### src/rtl/uart_rx.sv
// 8N1 UART receiver: synchronizes the rx pin, recovers bytes with mid-bit sampling
// and offers them on a valid/ready stream, flagging framing errors and overruns.
module uart_rx #(
  parameter int CLK_HZ = 50_000_000,
  parameter int BAUD   = 115_200,
  parameter int SYNC   = 2
) (
  input  logic       clk,
  input  logic       rst,
  input  logic       rx,
  output logic [7:0] data,
  output logic       valid,
  input  logic       ready,
  output logic       frame_err,
  output logic       overrun,
  output logic       busy
);

  localparam int CPB  = CLK_HZ / BAUD;
  localparam int HALF = CPB / 2;
  localparam int CW   = $clog2(CPB);

  localparam logic [CW-1:0] CNT_HALF = CW'(HALF - 1);
  localparam logic [CW-1:0] CNT_BIT  = CW'(CPB - 1);

  // state  | meaning
  // IDLE   | line idle, waiting for a falling edge
  // START  | timing to the middle of the start bit to reject glitches
  // DATA   | sampling eight data bits, LSB first, at bit centres
  // STOP   | sampling the stop bit
  // BREAK  | stop bit was low; wait for the line to return high
  typedef enum logic [2:0] {
    S_IDLE,
    S_START,
    S_DATA,
    S_STOP,
    S_BREAK
  } state_t;

  state_t        state, state_nxt;
  logic [SYNC-1:0] sync_q;
  logic          rs;
  logic [CW-1:0] cnt, cnt_nxt;
  logic [2:0]    idx, idx_nxt;
  logic [7:0]    rx_byte, rx_byte_nxt;
  logic          done, done_nxt;
  logic          ferr_nxt;

  // Synchronizer resets to the idle-high line level so reset never looks like a start bit.
  always_ff @(posedge clk) begin
    if (rst) begin
      sync_q <= '1;
    end else begin
      sync_q <= {sync_q[SYNC-2:0], rx};
    end
  end

  assign rs = sync_q[SYNC-1];

  always_ff @(posedge clk) begin
    if (rst) begin
      state     <= S_IDLE;
      cnt       <= '0;
      idx       <= '0;
      rx_byte   <= '0;
      done      <= 1'b0;
      frame_err <= 1'b0;
    end else begin
      state     <= state_nxt;
      cnt       <= cnt_nxt;
      idx       <= idx_nxt;
      rx_byte   <= rx_byte_nxt;
      done      <= done_nxt;
      frame_err <= ferr_nxt;
    end
  end

  always_comb begin
    state_nxt   = state;
    cnt_nxt     = cnt + CW'(1);
    idx_nxt     = idx;
    rx_byte_nxt = rx_byte;
    done_nxt    = 1'b0;
    ferr_nxt    = 1'b0;
    case (state)
      S_IDLE: begin
        cnt_nxt = '0;
        if (!rs) state_nxt = S_START;
      end
      S_START: begin
        if (cnt == CNT_HALF) begin
          cnt_nxt = '0;
          if (!rs) begin
            state_nxt = S_DATA;
            idx_nxt   = '0;
          end else begin
            state_nxt = S_IDLE;
          end
        end
      end
      S_DATA: begin
        if (cnt == CNT_BIT) begin
          cnt_nxt          = '0;
          rx_byte_nxt[idx] = rs;
          if (idx == 3'd7) state_nxt = S_STOP;
          else             idx_nxt   = idx + 3'd1;
        end
      end
      S_STOP: begin
        if (cnt == CNT_BIT) begin
          cnt_nxt = '0;
          if (rs) begin
            done_nxt  = 1'b1;
            state_nxt = S_IDLE;
          end else begin
            ferr_nxt  = 1'b1;
            state_nxt = S_BREAK;
          end
        end
      end
      S_BREAK: begin
        cnt_nxt = '0;
        if (rs) state_nxt = S_IDLE;
      end
      default: begin
        cnt_nxt   = '0;
        state_nxt = S_IDLE;
      end
    endcase
  end

  // A completed byte is only taken if the output slot is free or being drained this edge.
  always_ff @(posedge clk) begin
    if (rst) begin
      data    <= '0;
      valid   <= 1'b0;
      overrun <= 1'b0;
    end else begin
      overrun <= 1'b0;
      if (done) begin
        if (!valid || ready) begin
          data  <= rx_byte;
          valid <= 1'b1;
        end else begin
          overrun <= 1'b1;
        end
      end else if (valid && ready) begin
        valid <= 1'b0;
      end
    end
  end

  assign busy = (state != S_IDLE);

endmodule

### config.mk
export PLATFORM = ihp-sg13g2
export DESIGN_NAME = uart_rx
export DESIGN_NICKNAME = d
export VERILOG_FILES = /design/src/rtl/uart_rx.sv
export SDC_FILE = /design/constraint.sdc
export NUM_CORES = 1
export LEC_CHECK = 0
export BUFFER_PORTS_ARGS = -buffer_cell sg13g2_buf_2
export CORE_MARGIN = 35
export CORE_UTILIZATION = 58
export DETAILED_ROUTE_END_ITERATION = 6
export GPL_TIMING_DRIVEN = 1
export PLACE_DENSITY = 0.8
export SYNTH_ARGS = -nofsm -noshare
export SYNTH_HDL_FRONTEND = slang
export SYNTH_SLANG_ARGS = --single-unit
### constraint.sdc
create_clock -name clk -period 1.34 [get_ports clk]
set_input_delay 0.067 -clock clk [delete_from_list [all_inputs] [get_ports clk]]
set_output_delay 0.067 -clock clk [all_outputs]
set_load 0.005 [all_outputs]
* Word-level counts from Yosys, hierarchy flattened
Cells that the tools add are included.
W data, S select, Z words.
** Storage, ports and cells
- Flip-flop bits (word level) :: 37
- Input port bits :: 4
- Output and inout bits :: 12
- Logic and storage cells :: 75
** Cells by class
- Mux-type cells :: 26
- Bitwise logic cells :: 3
- $lt $le $gt $ge :: 2
- $add $sub $neg :: 2
- Reductions and logical operators :: 16
- Eq/ne operators :: 16
** Operators by type and width (number)
- $mux W3 :: 11
- $mux W9 :: 2
- $pmux W9 S2 :: 1
- $ne A2 B2 Y1 const B :: 8
- $pmux W3 S5 :: 1
- $add A9 B1 Y9 const B :: 1
- $eq A9 B8 Y1 const B :: 1
- $eq A9 B9 Y1 const B :: 1
- $bwmux W8 :: 1
- $mux W1 :: 7
- $eq A3 B2 Y1 const B :: 2
- $eq A3 B3 Y1 const B :: 2
- $pmux W3 S2 :: 1
- $reduce_and A2 Y1 :: 3
- $reduce_and A6 Y1 :: 1
- $reduce_and A5 Y1 :: 1
- $lt A3 B4 Y1 const B :: 1
- $reduce_bool A2 Y1 :: 2
- $reduce_or A2 Y1 :: 2
- $add A3 B1 Y3 const B :: 1
- $demux W1 S3 :: 1
- $eq A3 B1 Y1 const B :: 1
- $ge A3 B1 Y1 const B :: 1
- $logic_not A3 Y1 :: 1
- 8 further kinds :: 11

* Longest topological paths before layout
Gate-level depths: netlist of the first run.
- Depth in word-level cells :: 5
- Mapped depth :: 7
- Gate-level depth less buffers :: 6

* Worst setup path before layout of the first run
No wires, ideal clock.
- Kind :: flip-flop to flip-flop
- Start point :: reg cnt[1]
- End point :: reg rx_byte[0]
- Setup slack :: 0.167 ns
- Cell stages (with the launch flop) :: 8
- Required time :: 1.218 ns
- Clock period less this slack :: 1.173 ns
- Data arrival time :: 1.051 ns
- Setup time :: 0.122 ns
- Buffers on the path :: 1
- Path through :: dfrbpq_1 nand2b_1 or4_1 buf_4 nor2_1 nand2_1 nor3_1 mux2_1
** On the way
- Longest elaborated chain between the ends :: 2
** Ends and longest elaborated chain
- start, declared :: RTL line 43 : logic [CW-1:0] cnt, cnt_nxt;
- start signal, assigned :: RTL line 70 : cnt <= cnt_nxt;
- $eq A9 B9 Y1 :: RTL line 102 : if (cnt == CNT_BIT) begin
- $reduce_and A2 Y1 (no source line)
- end signal, assigned :: RTL line 72 : rx_byte <= rx_byte_nxt;
- end, declared :: RTL line 45 : logic [7:0] rx_byte, rx_byte_nxt;
No other way between the ends.
A chain may end at the register's enable or synchronous reset.

* Worst setup path in the final report of the first run
- Start point :: reg cnt[1]
- End point :: reg rx_byte[2]
The elaborated chain is that of the path after synthesis.

==> results.sh, run 1 <==
export IMPL_drt_initial_drc_count=91
export IMPL_synthFlopType="dfrbpq_1"
export IMPL_gr_total_overflow=0
export IMPL_synth_yosys_warnings=1
export IMPL_dr_wl_metal3_microns=2100
export IMPL_synth_cells=195
export IMPL_fp_dieW_microns=146
export IMPL_ir_drop_mv=4.31
export IMPL_fill_cells=249
export IMPL_die_area_sq_um=21200
export IMPL_leakagePower_nw=113
export IMPL_startpoint_type="flop"
export IMPL_period_share_pct=95.6
export IMPL_cp_data_required_time_ps=1440
export IMPL_grt_pass1_vias=1426
export IMPL_hp_class="input port to flop"
export IMPL_grt_pass1_wl_microns=8370
export IMPL_clock_latency_ps=220
export IMPL_final_nets=262
export IMPL_stdcell_area_sq_um=3880
export IMPL_top_layer="Metal5"
export IMPL_path_clk_slew_ps=40
export IMPL_rows=19
export IMPL_numCtsBuffers=9
export IMPL_core_sq_um=5410
export IMPL_maxCapViolCount=0
export IMPL_grt_max_degree=9
export IMPL_status="complete, no violations"
export IMPL_detailed_place_hpwl_microns=3970
export IMPL_cts_tree="built"
export IMPL_firstDrtPassIters=4
export IMPL_ys_seq_elements=37
export IMPL_crit_path_max_fanout=6
export IMPL_period_needed_ps=1280
export IMPL_tap_cell_count=0
export IMPL_drc=0
export IMPL_wl_metal2_microns=2800
export IMPL_worst_pin_slew_ps=212
export IMPL_ys_seq_area_share_pct=54.6
export IMPL_drive_gt1_share_pct=10.0
export IMPL_antenna_left=0
export IMPL_syn_mean_instance_area_sq_um=17.0
export IMPL_gp_congestion=0.505
export IMPL_slew_viol_final=0
export IMPL_num_antenna_cells=0
export IMPL_setup_violations=0
export IMPL_drt_wl_total_microns=5100
export IMPL_crit_slowest_cell="or4_1"
export IMPL_hold_buffers=0
export IMPL_portBuffers=15
export IMPL_crit_chain="nand2b_1 > or4_1 > nor2_1 > nand2_2 > nor3_1 > mux2_1"
export IMPL_cts_buffer_depth=2
export IMPL_dp_cells=246
export IMPL_start_util_pct=61.4
export IMPL_final_util_pct=71.6
export IMPL_cp_arrival_ps=1380
export IMPL_die_y_microns=146
export IMPL_placed_area_sq_um=3710
export IMPL_vias_per_cell=5.47
export IMPL_wl_per_cell_microns=19.7
export IMPL_synth_cell_types=27
export IMPL_final_hold_violation_count=0
export IMPL_rsz0062_at_grt="true"
export IMPL_seq_area_sq_um=1810
export IMPL_route_metal4_wl_microns=182
export IMPL_cp_end_kind="flop"
export IMPL_worst_clock_skew_ps=4.00
export IMPL_vias=1418
export IMPL_h_tree_depth=3
export IMPL_io_pins=16
export IMPL_netlist_area_sq_um=3320
export IMPL_drv_fanout=0
export IMPL_multiInputGateArea_sq_um=1390
export IMPL_synthTopCellsByArea="dfrbpq_1 55%, nand2_1 6.1%, mux2_1 5.5%"
export IMPL_yosysTopAreaCell="dfrbpq_1"
export IMPL_grt_util_all_layers_pct=3.38
export IMPL_ctsRootBufferMaster="buf_4"
export IMPL_antenna_found_initial=0
export IMPL_criticalPathCategory="flop to flop"
export IMPL_max_stage_delay_ps=300
export IMPL_synthToLayoutAreaGrowth_pct=16.7
export IMPL_maxSlewHeadroom_pct=91.5
export IMPL_finalNonFillerCells=259
export IMPL_p_per_area_nw_per_um2=560
export IMPL_synth_top_area_share_pct=54.6
export IMPL_clock_sinks=37
export IMPL_max_freq_ghz=0.781
## stage by stage
stage / total power [W] / setup WS (ps) / hold slack (ps) / setup TNS (ps)
after detailed placement: 0.00167 / 64.6 / 251 / 0
after global routing: 0.00225 / -9.05 / 25.2 / -17.0
after CTS: 0.00217 / 25.0 / 17.6 / 0
final: 0.00217 / 58.8 / 30.7 / 0
after global placement: 0.00167 / 108 / 248 / 0
after floorplan: 0.00164 / 167 / 172 / 0
## per-layer routing
layer / up-vias / GRT usage [%]
Metal1: 772 / -
Metal2: 607 / 8.67
Metal3: 35 / 5.18
Metal4: 4 / 0
Metal5: - / 0
## worst max-delay path: cells and delay by family (launching register included)
kind | cells | cell delay, ps
AND/OR/NAND/NOR | 5 | 770
flip-flops | 1 | 200
multiplexers | 1 | 190
## timing repair
| action | in CTS | in global routing |
|---|---|---|
| gates resized for setup | 0 | 1 |
| setup endpoints to repair | 0 | 5 |
| setup buffers | 0 | 1 |
## final timing paths
path | start | to | slack [ps] | depth (start not counted)
setup / recovery | cnt[1]$_SDFF_PP0_ | rx_byte[2]$_SDFFE_PP0P_ | 60 | 6
hold / removal | rst | idx[2]$_SDFFE_PP0P_ | 30 | 2
setup reg to reg | cnt[1]$_SDFF_PP0_ | rx_byte[2]$_SDFFE_PP0P_ | 60 | 6
hold reg to reg | rx_byte[3]$_SDFFE_PP0P_ | data[3]$_SDFFE_PP0P_ | 290 | 2
## power by group
part           total (W)  internal, W  switching [W]
Sequential       0.00152      0.00151      0.0000142
Clock           0.000498     0.000253       0.000245
Combinational   0.000152    0.0000658      0.0000859
Total            0.00217      0.00182       0.000345
## layout by cell type, fill, tap and decap left out, drive strengths merged
cell type  instances
xor2               3
nand2             28
and3               1
and2               6
or2                3
nor2              17
nor2b              8
o21ai              2
nand2b             8
or3                2
a221oi             1
xnor2              6
or4                2
dfrbpq            37
inv               10
mux2              10
tiehi             37
a21oi             13
nand3              6
nor4               3
nand3b             3
a21o               1
buf               34
nor3              15
a22oi              3
## cell type report
class | count | share of cell area [%]
inverters | 7 | 0.983
multi-input cells | 141 | 36.0
repair buffers | 25 | 5.57
flip-flops and latches | 37 | 46.8
clock inverters | 3 | 0.421
tie cells | 37 | 6.93
clock buffers | 9 | 3.37
## registers in the layout (all words and copies together), names as in the netlist
name	flops
frame_err	1
sync_q	2
cnt	9
data	8
overrun	1
rx_byte	8
valid	1
done	1
state	3
idx	3
## cell usage after synthesis (3+ instances only)
| cell type | n |
|---|---|
| dfrbpq_1 | 37 |
| nand2_1 | 28 |
| nor2_1 | 17 |
| nor3_1 | 15 |
| a21oi_1 | 13 |
| mux2_1 | 10 |
| nand2b_1 | 8 |
| nor2b_1 | 8 |
| buf_1 | 7 |
| inv_1 | 7 |
| and2_1 | 6 |
| nand3_1 | 6 |
| xnor2_1 | 6 |
| a22oi_1 | 3 |
| nand3b_1 | 3 |
| nor4_1 | 3 |
| or2_1 | 3 |
| xor2_1 | 3 |
## logic make-up after synthesis
group / count (synthesis) / share of synthesized area [%]
XOR/XNOR: 9 / 3.93
buffers and inverters: 16 / 3.39
multiplexers: 10 / 5.46
other: 1 / 0.218
flip-flops: 37 / 54.6
AO/OA/AOI/OAI: 20 / 5.90
AND/OR/NAND/NOR: 102 / 26.5
Power figures use the tool's default switching activity.
==> run 2, diff against run 1 <==
--- a/config.mk
+++ b/config.mk
@@ -5,12 +5,13 @@
 export SDC_FILE = /design/constraint.sdc
 export NUM_CORES = 1
 export LEC_CHECK = 0
+export ABC_AREA = 1
 export BUFFER_PORTS_ARGS = -buffer_cell sg13g2_buf_2
 export CORE_MARGIN = 35
-export CORE_UTILIZATION = 58
+export CORE_UTILIZATION = 59
 export DETAILED_ROUTE_END_ITERATION = 6
 export GPL_TIMING_DRIVEN = 1
-export PLACE_DENSITY = 0.8
+export PLACE_DENSITY = 0.77
 export SYNTH_ARGS = -nofsm -noshare
 export SYNTH_HDL_FRONTEND = slang
 export SYNTH_SLANG_ARGS = --single-unit
==> run 2 against run 1 <==
Effect of this change: synthesized cell count grew 19%; register-to-register slack gained 120 ps; sequential power grew 5%; setup slack gained 120 ps; highest routed layer is now Metal4.
==> results.sh, run 2 <==
export IMPL_status="complete, no violations"
export IMPL_portBuffers=15
export IMPL_syn_mean_instance_area_sq_um=14.8
export IMPL_leakagePower_nw=101
export IMPL_start_util_pct=62.8
export IMPL_path_clk_slew_ps=40
export IMPL_synth_common_cells="41 x nand2_1, 37 x dfrbpq_1, 34 x nor2_1, 23 x inv_1, 23 x nand3_1"
export IMPL_io_pins=16
export IMPL_drt_wl_total_microns=5630
export IMPL_grt_pass1_wl_microns=9120
export IMPL_rr_worst_depth=9
export IMPL_critical_path_most_common_cell="nor2_1"
export IMPL_ys_seq_area_share_pct=52.7
export IMPL_fill_cells=283
export IMPL_route_metal4_wl_microns=91
export IMPL_core_sq_um=5480
export IMPL_yosysMostFrequentCell="nand2_1"
export IMPL_worst_pin_slew_ps=192
export IMPL_drive_gt1_share_pct=12.5
export IMPL_drc=0
export IMPL_whs_ps=22.1
export IMPL_internal_power_w=0.00197
export IMPL_top_register="cnt"
export IMPL_worst_clock_skew_ps=3.00
export IMPL_cp_data_required_time_ps=1450
export IMPL_vias_per_cell=5.18
export IMPL_vias=1569
export IMPL_slew_viol_final=0
export IMPL_dr_wl_metal3_microns=2600
export IMPL_criticalPathCategory="flop to flop"
export IMPL_hp_class="input port to flop"
export IMPL_antenna_left=0
export IMPL_synth_top_area_share_pct=52.7
export IMPL_largestRegisters="cnt: 9 flops, data: 8 flops, rx_byte: 8 flops"
export IMPL_cts_tree="built"
export IMPL_totalPowerFinal_w=0.00253
export IMPL_synth_cell_types=24
export IMPL_min_path_cells=2
export IMPL_numCtsBuffers=9
export IMPL_cp_end_kind="flop"
export IMPL_rsz0062_at_grt="false"
export IMPL_grt_pass1_vias=1571
export IMPL_p_per_area_nw_per_um2=626
export IMPL_h_tree_depth=3
export IMPL_p_clk_share_pct=19.4
export IMPL_cts_buffer_depth=2
export IMPL_setup_violations=0
export IMPL_maxCapViolCount=0
export IMPL_finalSetupTns_ps=0
export IMPL_power_switching_w=0.000554
export IMPL_largest_reg_flops=9
export IMPL_gr_total_overflow=0
export IMPL_cts_setup_buffers=0
export IMPL_synthFlopType="dfrbpq_1"
export IMPL_synth_cells=232
export IMPL_tap_cell_count=0
export IMPL_drt_initial_drc_count=103
export IMPL_swShare_pct=21.9
export IMPL_synth_yosys_warnings=1
export IMPL_antenna_found_initial=0
export IMPL_final_hold_violation_count=0
export IMPL_num_antenna_cells=0
export IMPL_combPwrFrac_pct=17.8
export IMPL_synthTopCellsByArea="dfrbpq_1 53%, nand2_1 8.6%, nor2_1 7.2%"
export IMPL_wl_per_cell_microns=18.6
export IMPL_ir_drop_mv=8.99
export IMPL_synthToLayoutAreaGrowth_pct=17.4
export IMPL_clock_sinks=37
export IMPL_die_area_sq_um=21400
export IMPL_grt_max_degree=9
export IMPL_ctsRootBufferMaster="buf_4"
export IMPL_yosysTopAreaCell="dfrbpq_1"
export IMPL_clock_latency_ps=220
export IMPL_period_needed_ps=1160
export IMPL_netlist_area_sq_um=3440
export IMPL_fp_dieW_microns=146
export IMPL_cp_arrival_ps=1260
export IMPL_max_stage_delay_ps=230
export IMPL_ys_seq_elements=37
export IMPL_crit_path_max_fanout=4
export IMPL_crit_slowest_cell="dfrbpq_1"
export IMPL_gp_congestion=0.479
export IMPL_crit_chain="inv_4 > nor3_2 > nand3_1 > buf_1 > nand2_1 > nand3_1 > nor2_1 > nor2_1 > nor2_1"
export IMPL_p_seq_share_pct=62.8
export IMPL_final_common_cell="nand2_1"
export IMPL_max_freq_ghz=0.864
export IMPL_firstDrtPassIters=4
export IMPL_maxSlewHeadroom_pct=92.3
export IMPL_final_nets=306
export IMPL_rows=19
export IMPL_period_share_pct=86.4
export IMPL_final_util_pct=73.7
export IMPL_detailed_place_hpwl_microns=4430
export IMPL_most_common_layout_cells="41 x nand2_1, 37 x dfrbpq_1, 37 x tiehi"
export IMPL_startpoint_type="flop"
export IMPL_wl_metal2_microns=2940
export IMPL_grt_util_all_layers_pct=3.70
export IMPL_drv_fanout=0
export IMPL_die_y_microns=146
run 2: cell count changes after synthesis, moves of 5 or more:
cell / change
a21oi_1: +8
and2_1: -6
inv_1: +16
mux2_1: -10
nand2_1: +13
nand2b_1: -5
nand3_1: +17
nor2_1: +17
nor3_1: -6
o21ai_1: +9
run 2: what timing repair did:
action | CTS | global route
hold buffers | 1 | 0
hold endpoints to repair | 1 | 0
gates resized for setup | 0 | 1
endpoints found under the setup margin | 0 | 2
run 2: path summary, 6_finish.rpt:
kind	startpoint	endpoint	slack [ps]
worst max-delay path	cnt[4]$_SDFF_PP0_	idx[1]$_SDFFE_PP0P_	180
worst min-delay path	rst	idx[0]$_SDFFE_PP0P_	20
worst max register to register	cnt[4]$_SDFF_PP0_	idx[1]$_SDFFE_PP0P_	180
worst min register to register	data[7]$_SDFFE_PP0P_	data[7]$_SDFFE_PP0P_	290
run 2: per-stage QoR:
| stage | area, sq um | instances | setup WS (ps) |
|---|---|---|---|
| after floorplan | 3700 | 268 | 293 |
| after global placement | 3870 | 290 | 188 |
| after detailed placement | 3870 | 290 | 161 |
| after CTS | 4040 | 303 | 133 |
| after global routing | 4040 | 303 | 33.3 |
| final | 4040 | 303 | 182 |
run 2: kinds of logic after synthesis:
kind of cell              share of synthesized area [%]
buffers and inverters                              6.28
and+or+nand+nor                                    29.9
AOI/OAI and AO/OA                                  9.23
DFF                                                52.7
xor gates and xnor gates                           1.69
other                                             0.211
run 2: cell type report:
class,instances,area (sq um),area share [%]
inverter,26,154,3.82
clock inverter,3,16.3,0.404
clock buffer,9,131,3.23
multi-input combinational,162,1410,34.9
tie,37,269,6.65
sequential,37,1810,44.9
timing repair buffer,29,249,6.15
run 2: critical path, delay by kind of cell, from the launching register on:
| kind | cells | cell delay [ps] |
|---|---|---|
| buf+inv | 2 | 190 |
| flops | 1 | 230 |
| simple gates | 7 | 640 |
run 2: metal layers:
layer	GRT usage, %	up-vias	share of wire, %
Metal3	6.34	19	46
Metal1	-	881	-
Metal4	0	0	1.6
Metal5	0	-	0
Metal2	8.68	669	52
run 2: power by group through the flow:
stage	Clock (W)	Combinational [W]	Sequential [W]
floorplan	0	0.000344	0.00159
global placement	0	0.000436	0.00160
detailed placement	0	0.000440	0.00161
CTS	0.000503	0.000444	0.00159
global route	0.000544	0.000507	0.00159
finish	0.000489	0.000451	0.00159
==> run 3, diff against run 2 <==
==> config.mk (replaced) <==
export PLATFORM = ihp-sg13g2
export DESIGN_NAME = uart_rx
export DESIGN_NICKNAME = d
export VERILOG_FILES = /design/src/rtl/uart_rx.sv
export SDC_FILE = /design/constraint.sdc
export NUM_CORES = 1
export LEC_CHECK = 0
export ABC_AREA = 1
export CORE_MARGIN = 35
export CORE_UTILIZATION = 60
export DETAILED_ROUTE_END_ITERATION = 6
export DONT_BUFFER_PORTS = 1
export PLACE_DENSITY = 0.75
export SYNTH_ARGS = -nofsm -noshare
export SYNTH_HDL_FRONTEND = slang
export SYNTH_SLANG_ARGS = --single-unit
==> run 3 against run 2 <==
Effect of this change: die area shrank 0.87%; setup slack lost 19 ps; maximum frequency shrank 1.6%; combinational power shrank 4.7%; largest cell class unchanged.
==> results.sh, run 3 (synthesized netlist as in run 2, its figures left out) <==
export IMPL_grt_pass1_vias=1578
export IMPL_io_pins=16
export IMPL_gr_total_overflow=0
export IMPL_final_common_cell="nand2_1"
export IMPL_ir_drop_mv=5.99
export IMPL_clock_latency_ps=220
export IMPL_pre_cts_ws_ps=150
export IMPL_grt_max_degree=9
export IMPL_cp_data_required_time_ps=1450
export IMPL_seq_area_sq_um=1810
export IMPL_combPwrFrac_pct=17.1
export IMPL_h_tree_depth=3
export IMPL_swShare_pct=22.0
export IMPL_maxSlewHeadroom_pct=92.2
export IMPL_num_antenna_cells=0
export IMPL_worst_pin_slew_ps=195
export IMPL_p_per_area_nw_per_um2=641
export IMPL_drc=0
export IMPL_largest_reg_flops=9
export IMPL_wl_metal2_microns=2700
export IMPL_rr_worst_depth=7
export IMPL_cts_buffer_depth=2
export IMPL_drv_fanout=0
export IMPL_startpoint="state[2]$_SDFFE_PP0P_"
export IMPL_cp_endpoint="rx_byte[6]$_SDFFE_PP0P_"
export IMPL_largestRegisters="cnt: 9 flops, data: 8 flops, rx_byte: 8 flops"
export IMPL_internal_power_w=0.00196
export IMPL_post_cts_resize_count=0
export IMPL_period_needed_ps=1180
export IMPL_setup_violations=0
export IMPL_rsz0062_at_grt="false"
export IMPL_final_util_pct=72.4
export IMPL_top_register="cnt"
export IMPL_path_clk_slew_ps=40
export IMPL_crit_path_max_fanout=8
export IMPL_fill_cells=262
export IMPL_numCtsBuffers=9
export IMPL_gp_congestion=0.510
export IMPL_core_sq_um=5410
export IMPL_reg2reg_from="state[2]$_SDFFE_PP0P_"
export IMPL_antenna_left=0
export IMPL_hp_class="input port to flop"
export IMPL_dr_wl_metal3_microns=2540
export IMPL_drt_initial_drc_count=112
export IMPL_detailed_place_hpwl_microns=4150
export IMPL_multiInputGateArea_sq_um=1400
export IMPL_antenna_found_initial=0
export IMPL_tap_cell_count=0
export IMPL_most_common_layout_cells="41 x nand2_1, 37 x dfrbpq_1, 37 x tiehi"
export IMPL_drt_wl_total_microns=5320
export IMPL_leakagePower_nw=108
export IMPL_worst_slack_ps=163
export IMPL_maxCapViolCount=0
export IMPL_finalSetupTns_ps=0
export IMPL_firstDrtPassIters=4
export IMPL_power_switching_w=0.000553
export IMPL_cp_end_kind="flop"
export IMPL_start_util_pct=63.6
export IMPL_cp_arrival_ps=1280
export IMPL_worst_clock_skew_ps=6.04
export IMPL_final_nets=290
export IMPL_clock_sinks=37
export IMPL_wl_per_cell_microns=18.5
export IMPL_max_freq_ghz=0.849
export IMPL_vias_per_cell=5.33
export IMPL_p_seq_share_pct=63.4
export IMPL_synthToLayoutAreaGrowth_pct=13.9
export IMPL_rows=19
export IMPL_die_y_microns=146
export IMPL_p_clk_share_pct=19.5
export IMPL_grt_util_all_layers_pct=3.64
export IMPL_status="complete, no violations"
export IMPL_ctsRootBufferMaster="buf_4"
export IMPL_route_metal4_wl_microns=81
export IMPL_cts_tree="built"
export IMPL_die_area_sq_um=21200
export IMPL_r2r_end="rx_byte[6]$_SDFFE_PP0P_"
export IMPL_portBuffers=0
export IMPL_grt_pass1_wl_microns=8980
export IMPL_startpoint_type="flop"
export IMPL_period_share_pct=87.9
export IMPL_rrSetupSlack_ps=160
export IMPL_fp_dieW_microns=146
export IMPL_vias=1531
export IMPL_drive_gt1_share_pct=8.01
export IMPL_top_layer="Metal4"
export IMPL_slew_viol_final=0
export IMPL_criticalPathCategory="flop to flop"
export IMPL_final_hold_violation_count=0
[run 3: critical path, cell delays in order, from the launching register on]
cell	delay [ps]
dfrbpq_1	240
nor3_2	210
inv_1	150
nor3_2	120
buf_1	170
nand3_1	90
nand2_1	50
nor2_1	40
[run 3: metal layers]
layer / track usage (%) / vias up
Metal1: - / 853
Metal2: 8.56 / 656
Metal3: 6.20 / 22
Metal4: 0 / 0
Metal5: 0 / -
[run 3: metrics by stage]
| stage | hold WS [ps] | area [sq um] | instances | power (W) |
|---|---|---|---|---|
| finish | 48.4 | 3920 | 287 | 0.00251 |
| detailed placement | 129 | 3710 | 271 | 0.00203 |
| global route | 52.8 | 3920 | 287 | 0.00263 |
| global placement | 128 | 3710 | 271 | 0.00202 |
| floorplan | 164 | 3700 | 268 | 0.00194 |
| CTS | 35.3 | 3900 | 286 | 0.00253 |
[run 3: how the worst min path moves through the flow]
stage	startpoint	to	slack (ps)	cells past startpoint
floorplan	rx	sync_q[0]$_SDFF_PP1_	160	1
global placement	rst	valid$_SDFFE_PP0P_	130	1
detailed placement	rst	rx_byte[1]$_SDFFE_PP0P_	130	1
CTS	rst	cnt[6]$_SDFF_PP0_	40	3
global route	rst	cnt[2]$_SDFF_PP0_	50	3
finish	rst	cnt[6]$_SDFF_PP0_	50	3
[run 3: what timing repair did]
action / in CTS / in global routing
endpoints found under the hold margin: 9 / 0
setup endpoints to repair: 0 / 7
setup buffers: 0 / 1
hold buffers: 3 / 0
[run 3: area by class of cell]
class | instances | share of cell area (%)
clock buffers | 9 | 3.33
clock inverters | 3 | 0.417
inverters | 26 | 3.94
multi-input cells | 162 | 35.9
flip-flops and latches | 37 | 46.3
tie cells | 37 | 6.86
repair buffers | 13 | 3.33
[run 3: power by group through the flow]
stage	Clock, W	Sequential [W]	Combinational, W
finish	0.000490	0.00159	0.000430
global route	0.000542	0.00160	0.000492
CTS	0.000509	0.00159	0.000430
detailed placement	0	0.00161	0.000421
global placement	0	0.00161	0.000416
floorplan	0	0.00159	0.000344
